This run uses the IHP SG13G2 PDK with a modified .lib file. The gates' delay, capacitance and power values were changed, so the results differ from those of the original IHP SG13G2. The other PDK files (.lef, .gds, wire RC) are unchanged.

===== config.mk =====
export PLATFORM = ihp-sg13g2
export DESIGN_NAME = lfsrent_postproc
export DESIGN_NICKNAME = d
export VERILOG_FILES = /design/src/rtl/lfsrent_postproc.sv
export SDC_FILE = /design/constraint.sdc
export NUM_CORES = 1
export LEC_CHECK = 0
export BUFFER_PORTS_ARGS = -buffer_cell sg13g2_buf_4
export CORE_MARGIN = 22
export CORE_UTILIZATION = 55
export CTS_BUF_LIST = sg13g2_buf_8
export DETAILED_ROUTE_END_ITERATION = 8
export GPL_TIMING_DRIVEN = 0
export LIB_FILES = /design/modified/sg13g2_stdcell_typ_1p20V_25C.lib
export PLACE_DENSITY = 0.79
export SLEW_MARGIN = 20
export SYNTH_ARGS = -nofsm -noshare
export SYNTH_HDL_FRONTEND = slang
export SYNTH_SLANG_ARGS = --single-unit

===== constraint.sdc =====
create_clock -name i_clk -period 5.6 [get_ports i_clk]
set_input_delay 0 -clock i_clk [delete_from_list [all_inputs] [get_ports i_clk]]
set_output_delay 0 -clock i_clk [all_outputs]
set_load 0.02 [all_outputs]

===== src/rtl/lfsrent_postproc.sv =====
// Entropy post-processor: repetition-count health test, warm-up discard,
// XOR-fold conditioning and a valid/ready output register.
module lfsrent_postproc #(
   parameter int RNG_WIDTH    = 32,
   parameter int FOLD         = 4,
   parameter int WARMUP_WORDS = 16,
   parameter int RCT_CUTOFF   = 8
) (
   input  logic                 i_clk,
   input  logic                 ff_reset,
   input  logic                 i_en,
   input  logic                 i_clear,
   input  logic [RNG_WIDTH-1:0] i_raw,
   input  logic                 i_raw_valid,
   output logic [RNG_WIDTH-1:0] o_data,
   output logic                 o_valid,
   input  logic                 i_ready,
   output logic                 o_alarm,
   output logic                 o_overrun,
   output logic                 o_warm
);

   typedef enum logic [1:0] {
      WARMUP = 2'd0,
      RUN    = 2'd1,
      ALARM  = 2'd2
   } state_t;

   localparam logic [15:0] WU_N    = 16'(WARMUP_WORDS);
   localparam logic [7:0]  FOLD_M1 = 8'(FOLD - 1);
   localparam logic [7:0]  CUT     = 8'(RCT_CUTOFF);

   state_t               state;
   logic [15:0]          warm_cnt;
   logic [7:0]           fold_cnt;
   logic [7:0]           rep_cnt;
   logic [RNG_WIDTH-1:0] acc;
   logic [RNG_WIDTH-1:0] prev;

   logic                 sample;
   logic [7:0]           rep_nxt;
   logic                 trip;
   logic                 warm_last;
   logic                 fold_done;
   logic [RNG_WIDTH-1:0] acc_nxt;

   assign sample = i_en & i_raw_valid;

   // rep_cnt==0 marks the first sample since reset, clear or enable
   always_comb begin
      rep_nxt = 8'd1;
      if (rep_cnt != 8'd0 && i_raw == prev) begin
         if (rep_cnt >= CUT) rep_nxt = CUT;
         else                rep_nxt = rep_cnt + 8'd1;
      end
   end

   assign trip      = sample && (rep_nxt >= CUT);
   assign warm_last = (warm_cnt + 16'd1) == WU_N;
   assign fold_done = fold_cnt == FOLD_M1;
   assign acc_nxt   = acc ^ i_raw;
   assign o_warm    = (state == WARMUP);

   always_ff @(posedge i_clk or posedge ff_reset) begin
      if (ff_reset) begin
         state     <= WARMUP;
         warm_cnt  <= '0;
         fold_cnt  <= '0;
         rep_cnt   <= '0;
         acc       <= '0;
         prev      <= '0;
         o_data    <= '0;
         o_valid   <= 1'b0;
         o_alarm   <= 1'b0;
         o_overrun <= 1'b0;
      end else begin
         o_overrun <= 1'b0;
         if (o_valid && i_ready) o_valid <= 1'b0;
         if (i_clear) begin
            state    <= WARMUP;
            o_alarm  <= 1'b0;
            o_valid  <= 1'b0;
            warm_cnt <= '0;
            fold_cnt <= '0;
            rep_cnt  <= '0;
            acc      <= '0;
         end else begin
            unique case (state)
               WARMUP, RUN: begin
                  if (!i_en) begin
                     state    <= WARMUP;
                     warm_cnt <= '0;
                     fold_cnt <= '0;
                     rep_cnt  <= '0;
                     acc      <= '0;
                  end else if (trip) begin
                     // alarm beats a fold completing in the same cycle
                     state    <= ALARM;
                     o_alarm  <= 1'b1;
                     o_valid  <= 1'b0;
                     o_data   <= '0;
                     acc      <= '0;
                     fold_cnt <= '0;
                     rep_cnt  <= rep_nxt;
                     prev     <= i_raw;
                  end else begin
                     if (sample) begin
                        rep_cnt <= rep_nxt;
                        prev    <= i_raw;
                     end
                     if (state == WARMUP) begin
                        if (WU_N == 16'd0) begin
                           state <= RUN;
                        end else if (sample) begin
                           if (warm_last) begin
                              state    <= RUN;
                              warm_cnt <= '0;
                           end else begin
                              warm_cnt <= warm_cnt + 16'd1;
                           end
                        end
                     end else if (sample) begin
                        if (fold_done) begin
                           acc      <= '0;
                           fold_cnt <= '0;
                           if (!o_valid || i_ready) begin
                              o_data  <= acc_nxt;
                              o_valid <= 1'b1;
                           end else begin
                              o_overrun <= 1'b1;
                           end
                        end else begin
                           acc      <= acc_nxt;
                           fold_cnt <= fold_cnt + 8'd1;
                        end
                     end
                  end
               end
               default: begin
               end
            endcase
         end
      end
   end

endmodule


===== ihp-sg13g2_excerpts/config.mk =====
# Excerpt of ihp-sg13g2/config.mk
# The design's config.mk overrides what is set with ?=.
export DONT_USE_CELLS += \
sg13g2_lgcp_1 \
sg13g2_sighold \
sg13g2_slgcp_1 \
sg13g2_dfrbp_2
export CORE_MARGIN ?= 17.5
export PLACE_DENSITY ?= 0.65
export MIN_ROUTING_LAYER    ?= Metal2
export MAX_ROUTING_LAYER    ?= Metal5

===== ihp-sg13g2_excerpts/tech.lef =====
# Excerpt of ihp-sg13g2/lef/sg13g2_tech.lef
LAYER Metal1
  TYPE ROUTING ;
  DIRECTION HORIZONTAL ;
  PITCH 0.42 ;
  WIDTH 0.16 ;
END Metal1
LAYER Metal2
  TYPE ROUTING ;
  DIRECTION VERTICAL ;
  PITCH 0.48 ;
  WIDTH 0.20 ;
END Metal2
LAYER Metal3
  TYPE ROUTING ;
  DIRECTION HORIZONTAL ;
  PITCH 0.42 ;
  WIDTH 0.20 ;
END Metal3
LAYER Metal4
  TYPE ROUTING ;
  DIRECTION VERTICAL ;
  PITCH 0.48 ;
  WIDTH 0.20 ;
END Metal4
LAYER Metal5
  TYPE ROUTING ;
  DIRECTION HORIZONTAL ;
  PITCH 0.42 ;
  WIDTH 0.20 ;
END Metal5
# Excerpt of ihp-sg13g2/lef/sg13g2_stdcell.lef
SITE CoreSite
  CLASS CORE ;
  SIZE 0.48 BY 3.78 ;
END CoreSite

===== ihp-sg13g2_excerpts/setRC.tcl =====
# Excerpt of ihp-sg13g2/setRC.tcl
# kohm/um and pF/um, for estimates until the routed wires are extracted.
set_layer_rc -layer Metal2 -resistance 2.53519E-03 -capacitance 1.69121E-04
set_layer_rc -layer Metal3 -resistance 1.54329E-03 -capacitance 1.82832E-04
set_layer_rc -layer Metal4 -resistance 6.31424E-04 -capacitance 1.66454E-04
set_layer_rc -layer Metal5 -resistance 6.84051E-04 -capacitance 8.57431E-05
set_wire_rc -signal -resistance 2.07259E-03 -capacitance 1.73072E-04
set_wire_rc -clock -resistance 2.48603E-03 -capacitance 1.44812E-04

===== ihp-sg13g2_excerpts/modified/cells.lib =====
/* modified .lib: these are not the original PDK's values */
/* Excerpt of the modified library that the flow read. It holds, for a selection of cell families,
   the type with the most instances after synthesis of the first run. Some cells of the worst setup
   path after layout of the first run are included. Delay tables are given for some arcs of that
   path, cut to the rows and columns near its slews and loads. Where several tables fit an arc's
   edges, the slowest sets its delay; tables that set no delay on this path are left out. Further
   tables are examples, with their first few index points only. Other cells, attributes and tables
   are omitted. */
/* /design/modified/sg13g2_stdcell_typ_1p20V_25C.lib (modified) */
library (sg13g2_stdcell_typ_1p20V_25C) {
  delay_model : table_lookup;
  capacitive_load_unit (1,pf);
  leakage_power_unit : "1pW";
  time_unit : "1ns";
  voltage_unit : "1V";
  nom_voltage : 1.2;
  power_lut_template (POWER_7x7ds1) {
    variable_1 : input_transition_time;
    variable_2 : total_output_net_capacitance;
  }
  lu_table_template (TIMING_DELAY_7x7ds1) {
    variable_1 : input_net_transition;
    variable_2 : total_output_net_capacitance;
  }
  power_lut_template (passive_POWER_7x1ds1) {
    variable_1 : input_transition_time;
  }
  cell (sg13g2_a21oi_1) {
    area : 9.072;
    cell_leakage_power : 65.2519;
    pin (Y) {
      direction : "output";
      function : "!((A1*A2)+B1)";
      timing () {
        related_pin : "A1";
        timing_sense : negative_unate;
        timing_type : combinational;
        cell_rise (TIMING_DELAY_7x7ds1) {
          index_1 ("0.0186, 0.0966, 0.174");
          index_2 ("0.001, 0.0234");
          values ( \
            "0.0408119, 0.155472", \
            "0.0632036, 0.183711", \
            "0.0754608, 0.207453" \
          );
        }
      }
    }
    pin (A1) {
      direction : "input";
      capacitance : 0.00334545;
    }
    pin (A2) {
      direction : "input";
      capacitance : 0.00338493;
    }
    pin (B1) {
      direction : "input";
      capacitance : 0.0031949;
    }
  }
  cell (sg13g2_and3_1) {
    area : 12.7008;
    pin (X) {
      direction : "output";
      function : "(A*B*C)";
      timing () {
        related_pin : "B";
        timing_sense : positive_unate;
        timing_type : combinational;
        cell_rise (TIMING_DELAY_7x7ds1) {
          index_1 ("0.174, 0.3294, 0.6408");
          index_2 ("0.001, 0.0234");
          values ( \
            "0.115943, 0.175111", \
            "0.141761, 0.203294", \
            "0.178499, 0.245396" \
          );
        }
      }
    }
    pin (A) {
      direction : "input";
      capacitance : 0.00218072;
    }
    pin (B) {
      direction : "input";
      capacitance : 0.00216239;
    }
    pin (C) {
      direction : "input";
      capacitance : 0.00216933;
    }
  }
  cell (sg13g2_and4_1) {
    area : 14.5152;
    cell_leakage_power : 138.237;
    pin (X) {
      direction : "output";
      function : "(A*B*C*D)";
    }
    pin (A) {
      direction : "input";
      capacitance : 0.002038;
    }
    pin (B) {
      direction : "input";
      capacitance : 0.00214638;
    }
    pin (C) {
      direction : "input";
      capacitance : 0.00214242;
    }
    pin (D) {
      direction : "input";
      capacitance : 0.00214927;
    }
  }
  cell (sg13g2_buf_2) {
    area : 9.072;
    cell_leakage_power : 192.438;
    pin (X) {
      direction : "output";
      function : "A";
    }
    pin (A) {
      direction : "input";
      capacitance : 0.00269784;
    }
  }
  cell (sg13g2_buf_8) {
    area : 23.5872;
    pin (X) {
      direction : "output";
      function : "A";
      timing () {
        related_pin : "A";
        timing_sense : positive_unate;
        timing_type : combinational;
        cell_fall (TIMING_DELAY_7x7ds1) {
          index_1 ("0.0186, 0.0966");
          index_2 ("0.001, 0.1872");
          values ( \
            "0.0750186, 0.153015", \
            "0.119236, 0.198672" \
          );
        }
      }
    }
    pin (A) {
      direction : "input";
      capacitance : 0.00882275;
    }
  }
  cell (sg13g2_dfrbpq_1) {
    area : 48.9888;
    cell_leakage_power : 592.199;
    pin (Q) {
      direction : "output";
      function : "IQ";
      timing () {
        related_pin : "CLK";
        timing_sense : non_unate;
        timing_type : rising_edge;
        cell_rise (TIMING_DELAY_7x7ds1) {
          index_1 ("0.0186, 0.0966, 0.174");
          index_2 ("0.001, 0.0234");
          values ( \
            "0.187574, 0.265867", \
            "0.23266, 0.311642", \
            "0.263462, 0.3423" \
          );
        }
      }
    }
    pin (CLK) {
      direction : "input";
      capacitance : 0.00238192;
      internal_power () {
        rise_power (passive_POWER_7x1ds1) {
          index_1 ("0.0186, 0.0966, 0.174");
          values ( \
            "0.0135876, 0.0131124, 0.0131449" \
          );
        }
      }
    }
    pin (D) {
      direction : "input";
      capacitance : 0.00122087;
    }
    pin (RESET_B) {
      direction : "input";
      capacitance : 0.00437453;
    }
    ff (IQ,IQN) {
      clear : "RESET_B'";
      clocked_on : "CLK";
      next_state : "D";
    }
  }
  cell (sg13g2_inv_1) {
    area : 5.4432;
    cell_leakage_power : 66.1534;
    pin (Y) {
      direction : "output";
      function : "!(A)";
      timing () {
        related_pin : "A";
        timing_sense : negative_unate;
        timing_type : combinational;
        cell_rise (TIMING_DELAY_7x7ds1) {
          index_1 ("0.0186, 0.0966");
          index_2 ("0.001, 0.0234, 0.039");
          values ( \
            "0.024472, 0.101027, 0.152483", \
            "0.0474017, 0.151581, 0.205087" \
          );
        }
      }
    }
    pin (A) {
      direction : "input";
      capacitance : 0.00266673;
    }
  }
  cell (sg13g2_mux2_1) {
    area : 18.144;
    cell_leakage_power : 147.803;
    pin (X) {
      direction : "output";
      function : "(!S*A0)+(S*A1)";
      timing () {
        related_pin : "A0";
        timing_sense : positive_unate;
        timing_type : combinational;
        cell_rise (TIMING_DELAY_7x7ds1) {
          index_1 ("0.0186, 0.0966");
          index_2 ("0.001, 0.0234, 0.039");
          values ( \
            "0.0839835, 0.159055, 0.206242", \
            "0.121735, 0.19716, 0.24445" \
          );
        }
      }
      internal_power () {
        related_pin : "S";
        rise_power (POWER_7x7ds1) {
          index_1 ("0.0186, 0.0966, 0.174");
          index_2 ("0.001, 0.0234");
          values ( \
            "0.0115275, 0.0120109", \
            "0.0114115, 0.0118703", \
            "0.0113719, 0.0117408" \
          );
        }
      }
    }
    pin (A0) {
      direction : "input";
      capacitance : 0.00236347;
    }
    pin (A1) {
      direction : "input";
      capacitance : 0.00245192;
    }
    pin (S) {
      direction : "input";
      capacitance : 0.00429276;
    }
  }
  cell (sg13g2_nand2b_1) {
    area : 9.072;
    cell_leakage_power : 88.7464;
    pin (Y) {
      direction : "output";
      function : "!(!A_N*B)";
    }
    pin (A_N) {
      direction : "input";
      capacitance : 0.00170406;
    }
    pin (B) {
      direction : "input";
      capacitance : 0.00229928;
    }
  }
  cell (sg13g2_nand4_1) {
    area : 10.8864;
    pin (Y) {
      direction : "output";
      function : "!(A*B*C*D)";
      timing () {
        related_pin : "D";
        timing_sense : negative_unate;
        timing_type : combinational;
        cell_fall (TIMING_DELAY_7x7ds1) {
          index_1 ("0.0186, 0.0966");
          index_2 ("0.001, 0.0234");
          values ( \
            "0.0713424, 0.224365", \
            "0.0935628, 0.249387" \
          );
        }
      }
    }
    pin (A) {
      direction : "input";
      capacitance : 0.00218198;
    }
    pin (B) {
      direction : "input";
      capacitance : 0.00228786;
    }
    pin (C) {
      direction : "input";
      capacitance : 0.00230209;
    }
    pin (D) {
      direction : "input";
      capacitance : 0.0022795;
    }
  }
  cell (sg13g2_nor3_1) {
    area : 9.072;
    cell_leakage_power : 101.74;
    pin (Y) {
      direction : "output";
      function : "!(A+B+C)";
    }
    pin (A) {
      direction : "input";
      capacitance : 0.00270988;
    }
    pin (B) {
      direction : "input";
      capacitance : 0.00272003;
    }
    pin (C) {
      direction : "input";
      capacitance : 0.00260888;
    }
  }
  cell (sg13g2_nor4_2) {
    area : 21.7728;
    pin (Y) {
      direction : "output";
      function : "!(A+B+C+D)";
      timing () {
        related_pin : "C";
        timing_sense : negative_unate;
        timing_type : combinational;
        cell_rise (TIMING_DELAY_7x7ds1) {
          index_1 ("0.0966, 0.174, 0.3294");
          index_2 ("0.001, 0.0468, 0.078");
          values ( \
            "0.13244, 0.451523, 0.664273", \
            "0.150742, 0.479455, 0.692479", \
            "0.176993, 0.536051, 0.751075" \
          );
        }
      }
    }
    pin (A) {
      direction : "input";
      capacitance : 0.00518299;
    }
    pin (B) {
      direction : "input";
      capacitance : 0.00514544;
    }
    pin (C) {
      direction : "input";
      capacitance : 0.00510485;
    }
    pin (D) {
      direction : "input";
      capacitance : 0.00498057;
    }
  }
  cell (sg13g2_o21ai_1) {
    area : 9.072;
    cell_leakage_power : 111.443;
    pin (Y) {
      direction : "output";
      function : "!((A1+A2)*B1)";
      timing () {
        related_pin : "A1";
        timing_sense : negative_unate;
        timing_type : combinational;
        cell_rise (TIMING_DELAY_7x7ds1) {
          index_1 ("0.174, 0.3294");
          index_2 ("0.001, 0.0234");
          values ( \
            "0.111606, 0.27809", \
            "0.137376, 0.327831" \
          );
        }
      }
      internal_power () {
        related_pin : "B1";
        rise_power (POWER_7x7ds1) {
          index_1 ("0.0186, 0.0966, 0.174");
          index_2 ("0.001, 0.0234");
          values ( \
            "0.00181245, 0.00236207", \
            "0.00164831, 0.00210947", \
            "0.001807, 0.00195466" \
          );
        }
      }
    }
    pin (A1) {
      direction : "input";
      capacitance : 0.0028321;
    }
    pin (A2) {
      direction : "input";
      capacitance : 0.0028061;
    }
    pin (B1) {
      direction : "input";
      capacitance : 0.00269609;
    }
  }
  cell (sg13g2_or4_1) {
    area : 14.5152;
    cell_leakage_power : 146.449;
    pin (X) {
      direction : "output";
      function : "(A+B+C+D)";
      timing () {
        related_pin : "A";
        timing_sense : positive_unate;
        timing_type : combinational;
        cell_rise (TIMING_DELAY_7x7ds1) {
          index_1 ("0.0186, 0.0966");
          index_2 ("0.001, 0.0234");
          values ( \
            "0.087815, 0.178348", \
            "0.143819, 0.234153" \
          );
        }
      }
    }
    pin (A) {
      direction : "input";
      capacitance : 0.00248434;
    }
    pin (B) {
      direction : "input";
      capacitance : 0.00239726;
    }
    pin (C) {
      direction : "input";
      capacitance : 0.00236581;
    }
    pin (D) {
      direction : "input";
      capacitance : 0.002287;
    }
  }
  cell (sg13g2_xnor2_1) {
    area : 14.5152;
    cell_leakage_power : 118.808;
    pin (Y) {
      direction : "output";
      function : "!(A^B)";
      timing () {
        related_pin : "B";
        timing_sense : positive_unate;
        timing_type : combinational;
        when : "A";
        cell_rise (TIMING_DELAY_7x7ds1) {
          index_1 ("0.0186, 0.0966");
          index_2 ("0.001, 0.0234");
          values ( \
            "0.0660297, 0.130849", \
            "0.0973211, 0.163602" \
          );
        }
      }
    }
    pin (A) {
      direction : "input";
      capacitance : 0.00545314;
    }
    pin (B) {
      direction : "input";
      capacitance : 0.00493566;
    }
  }
}

# results with the modified .lib
Word level (Yosys, flattened, before mapping) --
Index checks and enable logic that the tools add are counted.
Operators by class: $lt $le $gt $ge 2, bitwise operators 3, add/sub/neg operators 3, reduce and logical (&&, ||, !) cells 21, mux-type cells 63, eq/ne operators 12
Operator list (count):
- 2-to-1 mux 32 bit | 14
- 2-to-1 mux 16 bit | 7
- 2-to-1 mux 8 bit | 14
- == test 32 bit | 1
- XOR 32 bit | 1
- 2-to-1 mux 1 bit | 21
- adder 16 x 1 -> 16 bit (second input constant) | 1
- adder 8 x 1 -> 8 bit (second input constant) | 2
- == test 16 x 5 -> 1 bit (second input constant) | 1
- >= comparator 8 x 4 -> 1 bit (second input constant) | 2
- 2-to-1 mux 2 bit | 7
- != test 4 x 1 -> 1 bit (second input constant) | 3
- AND reduction 4 bit | 3
- nonzero test 2 bit | 6
- == test 8 x 2 -> 1 bit (second input constant) | 1
- nonzero test 8 bit | 1
- AND reduction 7 bit | 1
- != test 3 x 1 -> 1 bit (second input constant) | 2
- AND reduction 3 bit | 2
- != test 4 x 3 -> 1 bit (second input constant) | 1
- logical AND 1 bit | 3
- != test 3 bit (second input constant) | 1
- == test 2 x 1 -> 1 bit (second input constant) | 1
- logical NOT 2 bit | 1
- other kinds (7) | 7
Storage, ports and cells: output and inout port bits 36, word-level logic and storage cells 114, flip-flop bits (word level) 133

Logic depth before layout (Yosys ltp) --
Gate-level depths: netlist of the first run.
word-level depth 10, mapped depth 10, mapped depth without buffers 7

Worst setup path before layout of the first run --
OpenSTA, ideal clock, no wires.
path kind register -> register, from register fold_cnt[3], to register o_data[0], arrival 1.311 ns, slack 4.146 ns, library setup time 0.144 ns, required time 5.456 ns, buffers on the path 3, stages on the path, launching flop included 9, cells stage by stage dfrbpq_1 > or4_1 > or3_1 > buf_2 > nor3_1 > o21ai_1 > buf_4 > buf_4 > mux2_1
On the way: cells in the longest elaborated chain, start to end 3
RTL lines:
- from (decl) | RTL line 35 | logic [7:0] fold_cnt;
- from (signal assigned) | RTL line 134 | fold_cnt <= fold_cnt + 8'd1;
- == test 8 x 2 -> 1 bit | RTL line 60 | assign fold_done = fold_cnt == FOLD_M1;
- nonzero test 2 bit (no line)
- AND reduction 7 bit (no line)
- to (signal assigned) | RTL line 127 | o_data <= acc_nxt;
- to (decl) | RTL line 15 | output logic [RNG_WIDTH-1:0] o_data,
No other way between the ends. A chain may end at the register's enable or synchronous reset.

Worst setup path in the final report of the first run --
from register prev[7], to register acc[31]
On the way: cells in the longest elaborated chain, start to end 9
RTL lines:
- from (decl) | RTL line 38 | logic [RNG_WIDTH-1:0] prev;
- from (signal assigned) | RTL line 105 | prev <= i_raw;
- from (signal assigned) | RTL line 109 | prev <= i_raw;
- == test 32 bit (*) | RTL line 52 | if (rep_cnt != 8'd0 && i_raw == prev) begin
- logical AND 1 bit (*) | RTL line 52
- 2-to-1 mux 8 bit (*) | RTL line 52
- >= comparator 8 x 4 -> 1 bit (*) | RTL line 58 | assign trip = sample && (rep_nxt >= CUT);
- logical AND 1 bit (*) | RTL line 58
- 2-to-1 mux 32 bit | RTL line 96 | end else if (trip) begin
- 2-to-1 mux 32 bit | RTL line 90 | if (!i_en) begin
- 2-to-1 mux 32 bit | RTL line 88 | unique case (state)
- 2-to-1 mux 32 bit | RTL line 79 | if (i_clear) begin
- to (signal assigned) | RTL line 133 | acc <= acc_nxt;
- to (decl) | RTL line 37 | logic [RNG_WIDTH-1:0] acc;
Mark *: on every way between the ends. The rest lies on a longest branch, timed or not. The select of a mux whose other input is x is not followed.

The excerpt's cells in the synthesized netlist of the first run --
Instances and area:
- dfrbpq_1 | count 129, area 6319.6 µm²
- o21ai_1 | count 93, area 843.7 µm²
- nand2b_1 | count 69, area 626.0 µm²
- mux2_1 | count 64, area 1161.2 µm²
- nor3_1 | count 46, area 417.3 µm²
- a21oi_1 | count 40, area 362.9 µm²
- xnor2_1 | count 35, area 508.0 µm²
- buf_2 | count 14, area 127.0 µm²
- inv_1 | count 13, area 70.8 µm²
- nand4_1 | count 12, area 130.6 µm²
- and4_1 | count 6, area 87.1 µm²
- buf_8 | count 3, area 70.8 µm²
- nor4_2 | count 2, area 43.5 µm²
- or4_1 | count 2, area 29.0 µm²
- and3_1 | count 2, area 25.4 µm²
- types not in the excerpt (20) | count 123, area 1324.4 µm²
- all cells | count 653, area 12147.3 µm²

Worst setup path after layout of the first run, arc by arc --
Loads are pin plus wire capacitance. Wire resistance can move a delay away from a plain table lookup.
Launch: path kind register -> register, launch clock arrival 0.3692 ns
Arc by arc:
- dfrbpq_1 | pins CLK -> Q, transitions rise -> rise, wire delay to the input 0.0000 ns, slew at the input 0.0277 ns, load capacitance 0.0104 pF, cell delay 0.2257 ns
- xnor2_1 | pins B -> Y, transitions rise -> rise, wire delay to the input 0.0001 ns, slew at the input 0.0620 ns, load capacitance 0.0058 pF, cell delay 0.0976 ns
- nand4_1 | pins D -> Y, transitions rise -> fall, wire delay to the input 0.0001 ns, slew at the input 0.0792 ns, load capacitance 0.0172 pF, cell delay 0.2007 ns
- nor4_2 | pins C -> Y, transitions fall -> rise, wire delay to the input 0.0004 ns, slew at the input 0.1870 ns, load capacitance 0.0147 pF, cell delay 0.2522 ns
- and3_1 | pins B -> X, transitions rise -> rise, wire delay to the input 0.0003 ns, slew at the input 0.2185 ns, load capacitance 0.0097 pF, cell delay 0.1466 ns
- buf_8 | pins A -> X, transitions rise -> rise, wire delay to the input 0.0001 ns, slew at the input 0.0451 ns, load capacitance 0.0408 pF, cell delay 0.1001 ns
- o21ai_1 | pins A1 -> Y, transitions rise -> fall, wire delay to the input 0.0008 ns, slew at the input 0.0399 ns, load capacitance 0.0110 pF, cell delay 0.0951 ns
- buf_8 | pins A -> X, transitions fall -> fall, wire delay to the input 0.0002 ns, slew at the input 0.0800 ns, load capacitance 0.0173 pF, cell delay 0.1167 ns
- buf_1 | pins A -> X, transitions fall -> fall, wire delay to the input 0.0001 ns, slew at the input 0.0285 ns, load capacitance 0.0920 pF, cell delay 0.3140 ns
- buf_16 | pins A -> X, transitions fall -> fall, wire delay to the input 0.0028 ns, slew at the input 0.3415 ns, load capacitance 0.0164 pF, cell delay 0.1967 ns
- buf_1 | pins A -> X, transitions fall -> fall, wire delay to the input 0.0001 ns, slew at the input 0.0403 ns, load capacitance 0.0530 pF, cell delay 0.2179 ns
- o21ai_1 | pins A1 -> Y, transitions fall -> rise, wire delay to the input 0.0006 ns, slew at the input 0.2002 ns, load capacitance 0.0078 pF, cell delay 0.1674 ns
- o21ai_1 | pins B1 -> Y, transitions rise -> fall, wire delay to the input 0.0001 ns, slew at the input 0.1211 ns, load capacitance 0.0060 pF, cell delay 0.0799 ns
End of the path: arrival 2.5855 ns, required time 5.8189 ns, slack 3.2334 ns

# results with the modified .lib
==> results.json, run 1 <==
{
  "p_int_uw": 2150,
  "rows": 39,
  "drv_fanout": 1,
  "fin_crit_ns": 2.37,
  "violations": "fanout limit",
  "syn_avg_cell_area_um2": 18.6,
  "die_area_um2": 37100,
  "die_y_um": 193,
  "routed_wire_length_per_instance_um": 31.1,
  "setup_viol": 0,
  "grt_setup_unrepaired": "false",
  "finalHoldViolations": 0,
  "path_buf_inv": 5,
  "cts_hold_buf": 36,
  "min_path_type": "input pin to async pin",
  "vdd_ir_drop_max_mv": 1.98,
  "numPortBuffers": 72,
  "wirelength_um": 26800,
  "drt_iter0_markers": 426,
  "p_leak_uw": 0.486,
  "final_layout_size_suffix_gt1_share_pct": 18.4,
  "status": "finished, violations left",
  "grt_max_degree": 17,
  "cts-root-buf": "buf_8",
  "final_cell_count_no_fill": 863,
  "synthCells": 653,
  "worstSetupPathType": "register to register",
  "startpoint_type": "register",
  "r2r_slack_ns": 3.23,
  "fmaxAchievable_mhz": 423,
  "clock_sinks": 129,
  "area_growth_syn_to_layout_pct": 26.1,
  "worstMarginPinSlew_ns": 0.461,
  "taps": 0,
  "cap_violations": 0,
  "synth_seq_cells": 129,
  "power_density_nw_per_um2": 166,
  "required_ns": 5.82,
  "crit_fanout": 8,
  "synthTopCellsByArea": "dfrbpq_1 52%, mux2_1 9.6%, o21ai_1 6.9%",
  "place_inst": 777,
  "cpMostUsedCell": "o21ai_1",
  "overflow": 0,
  "postSynthNetCount": 691,
  "vias_per_cell": 6.75,
  "clock_path_buffers": 3,
  "grt_pass1_wl_um": 41800,
  "grt.total_usage_pct": 9.95,
  "finalClockSkew_ns": 0.0115,
  "clkTransAtPathRegs_ns": 0.03,
  "cp_slowest_cell": "buf_1",
  "yosys_warnings": 1,
  "pwr-share-clk_pct": 29.6,
  "power_uw": 2550,
  "seq_power_share_pct": 63.7,
  "start_util_pct": 55.6,
  "pre_cts_ws_ns": 3.28,
  "cp-end-kind": "register",
  "route.metal3.wl_um": 11000,
  "nNetsFinal": 902,
  "yosys.area.top_type": "dfrbpq_1",
  "critical_path.top_delay_family": "buffers and inverters",
  "cts_max_level": 5,
  "switchingPower_uw": 399,
  "detail-route-antenna-nets": 0,
  "cpPeakStageDelay_ns": 0.31,
  "synth_top_flop_cell": "dfrbpq_1",
  "drv_slew": 0,
  "finalCritPeriodShare_pct": 42.3,
  "dr.pass1.iters": 4,
  "crit_path_cell_trace": "xnor2_1, nand4_1, nor4_2, and3_1, buf_8, o21ai_1, buf_8, buf_1, buf_16, buf_1, o21ai_1, o21ai_1",
  "tns_ns": 0,
  "post-cts-setup-buffers": 0,
  "whs_ns": 0.148,
  "wl_metal4_um": 1440,
  "via_count": 5826,
  "io_pins": 74,
  "n_antenna_cell": 0,
  "ys_types": 35,
  "synth_area_um2": 12100,
  "ff2ff_path_depth": 12,
  "coreArea_um2": 21900,
  "yosysSeqAreaShare_pct": 52.0,
  "relSlewSlack_pct": 81.6,
  "grt_pass1_vias": 6034,
  "drt-metal2-wl_um": 14400,
  "gp_congestion": 0.518,
  "cts_resized": 0,
  "antenna_found_initial": 0,
  "numCtsBuffers": 49,
  "route.detailed.drc": 0,
  "setup_slack_ns": 3.23,
  "comb_power_share_pct": 6.6,
  "arrival_ns": 2.59,
  "hpwlAfterDp_um": 19100,
  "clk_latency_ns": 0.38,
  "reg2reg_to": "acc[31]",
  "switching_share_pct": 15.7,
  "synth_top_area_share_pct": 52.0,
  "rr_startpoint": "prev[7]",
  "die_w_um": 193,
  "tritoncts": "done"
}
==> per-layer routing <==
layer / GRT usage (%) / share of wire, %
Metal2: 26.3 / 54
Metal3: 14.4 / 41
Metal4: 0.623 / 5.3
Metal5: 0 / 0.16
==> metrics by stage <==
stage / instance area [um2] / utilization [%]
after floorplan: 12100 / -
after global placement: 13200 / 60.3
after detailed placement: 13600 / 62.1
after CTS: 15300 / 70.1
after global routing: 15300 / 70.1
final: 15300 / 70.1
==> flip-flops by register name, indices dropped and copies added, names as in the netlist <==
name / count
acc: 32
fold_cnt: 8
o_alarm: 1
o_data: 32
o_overrun: 1
o_valid: 1
prev: 32
rep_cnt: 4
state: 2
warm_cnt: 16
==> logic make-up after synthesis <==
| group | Yosys count | share of synthesized area, % |
|---|---|---|
| AOI/OAI and AO/OA | 149 | 11.6 |
| xor gates and xnor gates | 37 | 4.42 |
| buffers and inverters | 53 | 5.44 |
| DFF | 129 | 52.0 |
| muxes | 64 | 9.56 |
| and+or+nand+nor | 221 | 17.0 |
==> power groups by stage <==
stage | registers (uW) | clock network (uW) | logic (uW)
after floorplan | 1640 | 0 | 99.4
after global placement | 1650 | 0 | 142
after detailed placement | 1630 | 0 | 153
after CTS | 1620 | 753 | 167
after global routing | 1620 | 796 | 181
final | 1620 | 754 | 169
==> worst max-delay path by stage <==
stage	cells after the start	endpoint	from
2_1_floorplan	1	acc[0]	ff_reset
3_3_place_gp	2	o_data[3]	ff_reset
3_5_place_dp	12	acc[31]	prev[7]
4_1_cts	12	acc[31]	prev[20]
5_1_grt	12	acc[0]	prev[20]
6_report	12	acc[31]	prev[7]
==> cell type report <==
| class | instances | area, um2 |
|---|---|---|
| Clock buffer | 49 | 1160 |
| Timing Repair Buffer | 160 | 2010 |
| Fill cell | 945 | 6550 |
| Multi-Input combinational cell | 471 | 5170 |
| Sequential cell | 129 | 6320 |
| Buffer | 39 | 582 |
| Clock inverter | 1 | 5.44 |
| Inverter | 14 | 78.0 |
==> worst min-delay path: stages <==
cell,delay [ns]
buf_4,0.07
inv_1,0.07
buf_1,0.20
==> cells in the mapped netlist, types with 13 or more instances <==
| library cell | n |
|---|---|
| nor2_1 | 27 |
| inv_1 | 13 |
| a21o_1 | 13 |
| o21ai_1 | 93 |
| mux2_1 | 64 |
| nand2b_1 | 69 |
| nor3_1 | 46 |
| buf_2 | 14 |
| nand2_1 | 20 |
| a21oi_1 | 40 |
| dfrbpq_1 | 129 |
| xnor2_1 | 35 |
==> placed cells by master, fill, tap and decap left out, types with 6 or more instances in the layout <==
cell type      synthesis  final
buf_1                  8     60
nand3_1                8      8
buf_2                 14     14
a21oi_1               40     40
o21ai_1               93     93
inv_1                 13     14
nand4_1               12     12
mux2_1                64     64
nor4_1                12     12
dfrbpq_1             129    129
buf_4                 10     82
nand2b_1              69     69
and4_1                 6      6
buf_8                  3     52
nor2_1                27     27
a21o_1                13     13
nand2_1               20     20
nor3_1                46     46
dlygate4sd3_1          0     36
xnor2_1               35     35
Power figures use the tool's default switching activity.
==> inputs of run 2 (changes only) <==
- clock period: 5.6 -> 2.3 ns (I/O delays scaled with it)
# results with the modified .lib
==> run 2 against run 1 <==
  * The flow still finishes with violations (fanout limit)
  * Non-clock buffer count down 1
  * Count of clock-buffer cells in the layout unchanged
  * First-iteration DRC count down 22%
  * Sequential share of layout area about the same
  * Largest cell class unchanged
  * Critical path depth did not move
  * Design area hardly changed
  * Highest routed layer unchanged
  * Cell count down 0.12%
  * Via count decreased by 3.0%
  * Wire length decreased by 6.4%
  * Sequential power increased by 140%
==> results.json, run 2 (synthesis gave the netlist of run 1 again) <==
{
  "taps": 0,
  "fin_area_um2": 15300,
  "clk_latency_ns": 0.38,
  "n_fill_cell": 929,
  "grt_pass1_vias": 5863,
  "cap_violations": 0,
  "coreArea_um2": 21900,
  "numCtsBuffers": 49,
  "seq_power_share_pct": 63.7,
  "cts-root-buf": "buf_8",
  "wirelength_um": 25100,
  "clkTransAtPathRegs_ns": 0.03,
  "cp-end-kind": "register",
  "comb_power_share_pct": 6.5,
  "startpoint_type": "register",
  "clock_sinks": 129,
  "tns_ns": 0,
  "finalCritPeriodShare_pct": 93.2,
  "switchingPower_uw": 971,
  "setup_viol": 0,
  "worstMarginPinSlew_ns": 0.278,
  "clock_path_buffers": 3,
  "grt_max_degree": 17,
  "regArea_um2": 6320,
  "dr.pass1.iters": 4,
  "required_ns": 2.52,
  "finalClockSkew_ns": 0.00917,
  "via_count": 5650,
  "fmaxAchievable_mhz": 466,
  "route.detailed.drc": 0,
  "drv_fanout": 1,
  "status": "finished, violations left",
  "detail-route-antenna-nets": 0,
  "p_leak_uw": 0.489,
  "grt_setup_unrepaired": "false",
  "pre_cts_ws_ns": 0.0200,
  "antenna_found_initial": 0,
  "vias_per_cell": 6.55,
  "p_int_uw": 5220,
  "nNetsFinal": 901,
  "gp_congestion": 0.519,
  "n_antenna_cell": 0,
  "io_pins": 74,
  "area_growth_syn_to_layout_pct": 26.1,
  "finalHoldViolations": 0,
  "min_path_type": "input pin to register",
  "grt_pass1_wl_um": 39700,
  "relSlewSlack_pct": 88.9,
  "violations": "fanout limit",
  "largestRegisters": "acc: 32 flops, o_data: 32 flops, prev: 32 flops",
  "start_util_pct": 55.6,
  "numPortBuffers": 72,
  "rows": 39,
  "tritoncts": "done",
  "final_core_util_pct": 70.1,
  "crit_fanout": 8,
  "pwr-share-clk_pct": 29.7,
  "overflow": 0,
  "final_layout_size_suffix_gt1_share_pct": 18.8,
  "arrival_ns": 2.37,
  "die_w_um": 193,
  "place_area_um2": 13600,
  "vdd_ir_drop_max_mv": 3.86,
  "die_y_um": 193,
  "most-common-layout-cells": "129 x dfrbpq_1, 93 x o21ai_1, 82 x buf_4, 69 x nand2b_1, 64 x mux2_1",
  "grt.total_usage_pct": 9.34,
  "routed_wire_length_per_instance_um": 29.1,
  "die_area_um2": 37100,
  "hpwlAfterDp_um": 18700,
  "cts_max_level": 5,
  "drv_slew": 0,
  "multi_input_area_um2": 5170,
  "power_density_nw_per_um2": 405,
  "final_common_cell": "dfrbpq_1",
  "worstSetupPathType": "register to register",
  "fin_crit_ns": 2.14,
  "drt_iter0_markers": 331,
  "setup_slack_ns": 0.155,
  "switching_share_pct": 15.7
}
-- run 2: cell types whose count changed in the layout (fill, tap and decap cells not counted) --
cell and delta:
buf_1 -3, buf_2 +2, inv_1 -1, inv_2 +1
-- run 2: final timing paths --
path	startpoint	to	slack [ns]	depth (start not counted)
min in group asynchronous	ff_reset	prev[30]	0.26	4
setup reg to reg	prev[7]	acc[2]	0.16	12
hold reg to reg	acc[5]	acc[5]	0.33	2
max in group asynchronous	ff_reset	o_data[4]	1.30	6
setup / recovery	prev[7]	acc[2]	0.16	12
hold / removal	i_ready	o_overrun	0.24	3
-- run 2: layout make-up --
type	instances	area share, %
clock buffers	49	7.55
clock inverters	1	0.0355
multi-input cells	471	33.7
plain buffers	39	3.80
flip-flops and latches	129	41.3
inverters	14	0.521
repair buffers	159	13.1
-- run 2: power by group through the flow --
stage | Clock [uW] | Sequential, uW | Combinational [uW]
2_1_floorplan | 0 | 3980 | 242
3_3_place_gp | 0 | 3990 | 346
3_5_place_dp | 0 | 3980 | 369
4_1_cts | 1840 | 3950 | 404
5_1_grt | 1950 | 3950 | 438
6_report | 1840 | 3950 | 405
-- run 2: what timing repair did --
action                                  4_1_cts  5_1_grt
endpoints found under the setup margin        5       21
hold buffers                                 36        0
cloned                                        0        0
setup buffers                                 0        0
hold endpoints to repair                    107        0
gates resized for setup                       1        1
-- run 2: routing by layer --
metal	routed length [um]	track usage [%]	vias up
Metal4	789	0.0855	6
Metal1	-	-	2835
Metal3	10400	13.7	168
Metal2	13900	24.9	2641
Metal5	34	0	-
-- run 2: per-stage QoR --
stage               total power, uW  hold WS (ns)  instances
global placement               4330         0.169        725
CTS                            6190         0.228        862
detailed placement             4350         0.174        776
global route                   6340         0.229        862
floorplan                      4220        0.0714        653
finish                         6200         0.242        862
-- run 2: worst max-delay path, stage by stage, from the launching register on --
cell,delay (ns)
dfrbpq_1,0.22
xnor2_1,0.10
nand4_1,0.19
nor4_2,0.26
and3_1,0.15
buf_8,0.10
o21ai_1,0.09
buf_8,0.11
buf_2,0.21
buf_16,0.15
buf_1,0.20
o21ai_1,0.13
o21ai_1,0.06
==> inputs of run 3 (changes only) <==
--- a/config.mk
+++ b/config.mk
@@ -6,12 +6,12 @@
 export NUM_CORES = 1
 export LEC_CHECK = 0
-export BUFFER_PORTS_ARGS = -buffer_cell sg13g2_buf_4
 export CORE_MARGIN = 22
 export CORE_UTILIZATION = 55
 export CTS_BUF_LIST = sg13g2_buf_8
 export DETAILED_ROUTE_END_ITERATION = 8
+export DONT_BUFFER_PORTS = 1
 export GPL_TIMING_DRIVEN = 0
 export LIB_FILES = /design/modified/sg13g2_stdcell_typ_1p20V_25C.lib
-export PLACE_DENSITY = 0.79
+export PLACE_DENSITY = 0.76
 export SLEW_MARGIN = 20
 export SYNTH_ARGS = -nofsm -noshare
==> constraint.sdc (replaced) <==
create_clock -name i_clk -period 2.3 [get_ports i_clk]
set_input_delay 0.115 -clock i_clk [delete_from_list [all_inputs] [get_ports i_clk]]
set_output_delay 0.115 -clock i_clk [all_outputs]
set_load 0.02 [all_outputs]
# results with the modified .lib
==> run 3 against run 2 <==
  * Combinational power down 11%
  * The run still ends with fanout limit unresolved
  * Utilization down 4.4 points
  * Power down 0.80%
  * First-iteration DRC count up 7.3%
==> results.json, run 3 (synthesis gave the netlist of run 1 again) <==
{
  "post-cts-setup-buffers": 0,
  "numCtsBuffers": 49,
  "status": "finished, violations left",
  "gp_congestion": 0.518,
  "cts_max_level": 5,
  "cap_violations": 0,
  "antenna_found_initial": 0,
  "routed_wire_length_per_instance_um": 33.2,
  "coreArea_um2": 21900,
  "grt_pass1_wl_um": 40100,
  "hpwlAfterDp_um": 18400,
  "drv_fanout": 1,
  "grt_max_degree": 17,
  "wirelength_um": 26300,
  "worstSetupPathType": "register to register",
  "power_density_nw_per_um2": 428,
  "nNetsFinal": 833,
  "min_to": "o_data[8]",
  "clock_sinks": 129,
  "route.metal3.wl_um": 11000,
  "fin_crit_ns": 2.16,
  "dr.pass1.iters": 4,
  "fmaxAchievable_mhz": 464,
  "clkTransAtPathRegs_ns": 0.03,
  "grt_setup_unrepaired": "false",
  "n_fill_cell": 998,
  "vias_per_cell": 7.09,
  "cp-end-kind": "register",
  "worstSetupStartpoint": "prev[30]",
  "overflow": 0,
  "final_layout_size_suffix_gt1_share_pct": 11.7,
  "place_area_um2": 12500,
  "worstMarginPinSlew_ns": 0.279,
  "critical_path.top_delay_family": "buffers and inverters",
  "rr_startpoint": "prev[30]",
  "crit_fanout": 8,
  "ff2ff_path_depth": 12,
  "startpoint_type": "register",
  "io_pins": 74,
  "die_area_um2": 37100,
  "multi_input_area_um2": 5180,
  "violations": "fanout limit",
  "wl_metal4_um": 1210,
  "cpPeakStageDelay_ns": 0.27,
  "taps": 0,
  "tns_ns": 0,
  "most-common-layout-cells": "129 x dfrbpq_1, 93 x o21ai_1, 69 x nand2b_1, 64 x mux2_1, 56 x buf_1",
  "start_util_pct": 55.6,
  "power_uw": 6150,
  "r2r_slack_ns": 0.14,
  "crit_path_cell_trace": "xnor2_1, nand4_1, nor4_2, and3_1, buf_8, o21ai_1, buf_8, buf_2, buf_16, buf_1, o21ai_1, o21ai_1",
  "clock_path_buffers": 3,
  "grt_pass1_vias": 5682,
  "required_ns": 2.51,
  "area_growth_syn_to_layout_pct": 18.2,
  "cpMostUsedCell": "o21ai_1",
  "whs_ns": 0.0468,
  "rows": 39,
  "tritoncts": "done",
  "drv_slew": 0,
  "grt.total_usage_pct": 9.59,
  "vdd_ir_drop_max_mv": 6.14,
  "route.detailed.drc": 0,
  "finalHoldViolations": 0,
  "clk_latency_ns": 0.39,
  "die_y_um": 193,
  "final_common_cell": "dfrbpq_1",
  "min_path_type": "input pin to register",
  "setup_viol": 0,
  "die_w_um": 193,
  "finalCritPeriodShare_pct": 93.8,
  "n_antenna_cell": 0,
  "fin_area_um2": 14400,
  "reg2reg_to": "acc[15]",
  "largestRegisters": "acc: 32 flops, o_data: 32 flops, prev: 32 flops",
  "numPortBuffers": 0,
  "finalClockSkew_ns": 0.0284,
  "hold_path_startpoint": "i_raw[8]",
  "drt-metal2-wl_um": 14100,
  "worstHoldPathCells": 3,
  "arrival_ns": 2.37,
  "cts-root-buf": "buf_8",
  "relSlewSlack_pct": 88.9,
  "via_count": 5628,
  "regArea_um2": 6320,
  "drt_iter0_markers": 355,
  "p_leak_uw": 0.513,
  "cp_slowest_cell": "nor4_2",
  "detail-route-antenna-nets": 0,
  "path_buf_inv": 5
}
==> run 3: worst max-delay path by stage <==
stage / slack (ns) / depth (start not counted) / end
6_report: 0.14 / 12 / acc[15]
5_1_grt: 0.004 / 12 / acc[18]
4_1_cts: 0.08 / 12 / acc[15]
3_5_place_dp: -0.05 / 11 / fold_cnt[1]
3_3_place_gp: 0.24 / 1 / o_data[5]
2_1_floorplan: 0.74 / 1 / acc[0]
==> run 3: area by class of cell <==
cell class	count	share of cell area (%)
timing repair buffer	91	7.17
clock buffer	49	8.05
multi-input combinational	471	36.1
inverter	14	0.556
buffer	39	4.06
clock inverter	1	0.0379
sequential	129	44.0
==> run 3: per-stage QoR <==
step	setup slack [ns]	utilization, %	cells
3_5_place_dp	-0.0495	57.3	704
2_1_floorplan	0.736	-	653
4_1_cts	0.0756	65.3	790
6_report	0.143	65.6	794
3_3_place_gp	0.239	55.6	653
5_1_grt	0.00396	65.6	794
==> run 3: where the power goes <==
part	switching [uW]	internal [uW]	total [uW]
sequential	53.5	3900	3960
clock	726	1100	1830
combinational	165	197	362
total	944	5200	6150
==> run 3: what timing repair did <==
| action | 4_1_cts | 5_1_grt |
|---|---|---|
| pin swaps | 0 | 1 |
| resized for setup | 1 | 4 |
| hold buffers | 36 | 4 |
| setup endpoints to repair | 24 | 28 |
| hold endpoints to repair | 101 | 4 |
==> run 3: worst reg2reg max path: cells and delay by family (launching register included) <==
family | cells | stage delay [ns]
buf+inv | 5 | 0.77
simple gates | 3 | 0.57
compound gates | 3 | 0.32
flops | 1 | 0.24
xor+xnor | 1 | 0.10
==> run 3: per-layer routing <==
metal	GRT usage (%)	vias to the layer above	share of wire, %
Metal1	-	2691	-
Metal2	24.5	2717	54
Metal3	14.6	215	42
Metal4	0.488	5	4.6
Metal5	0	-	0.20
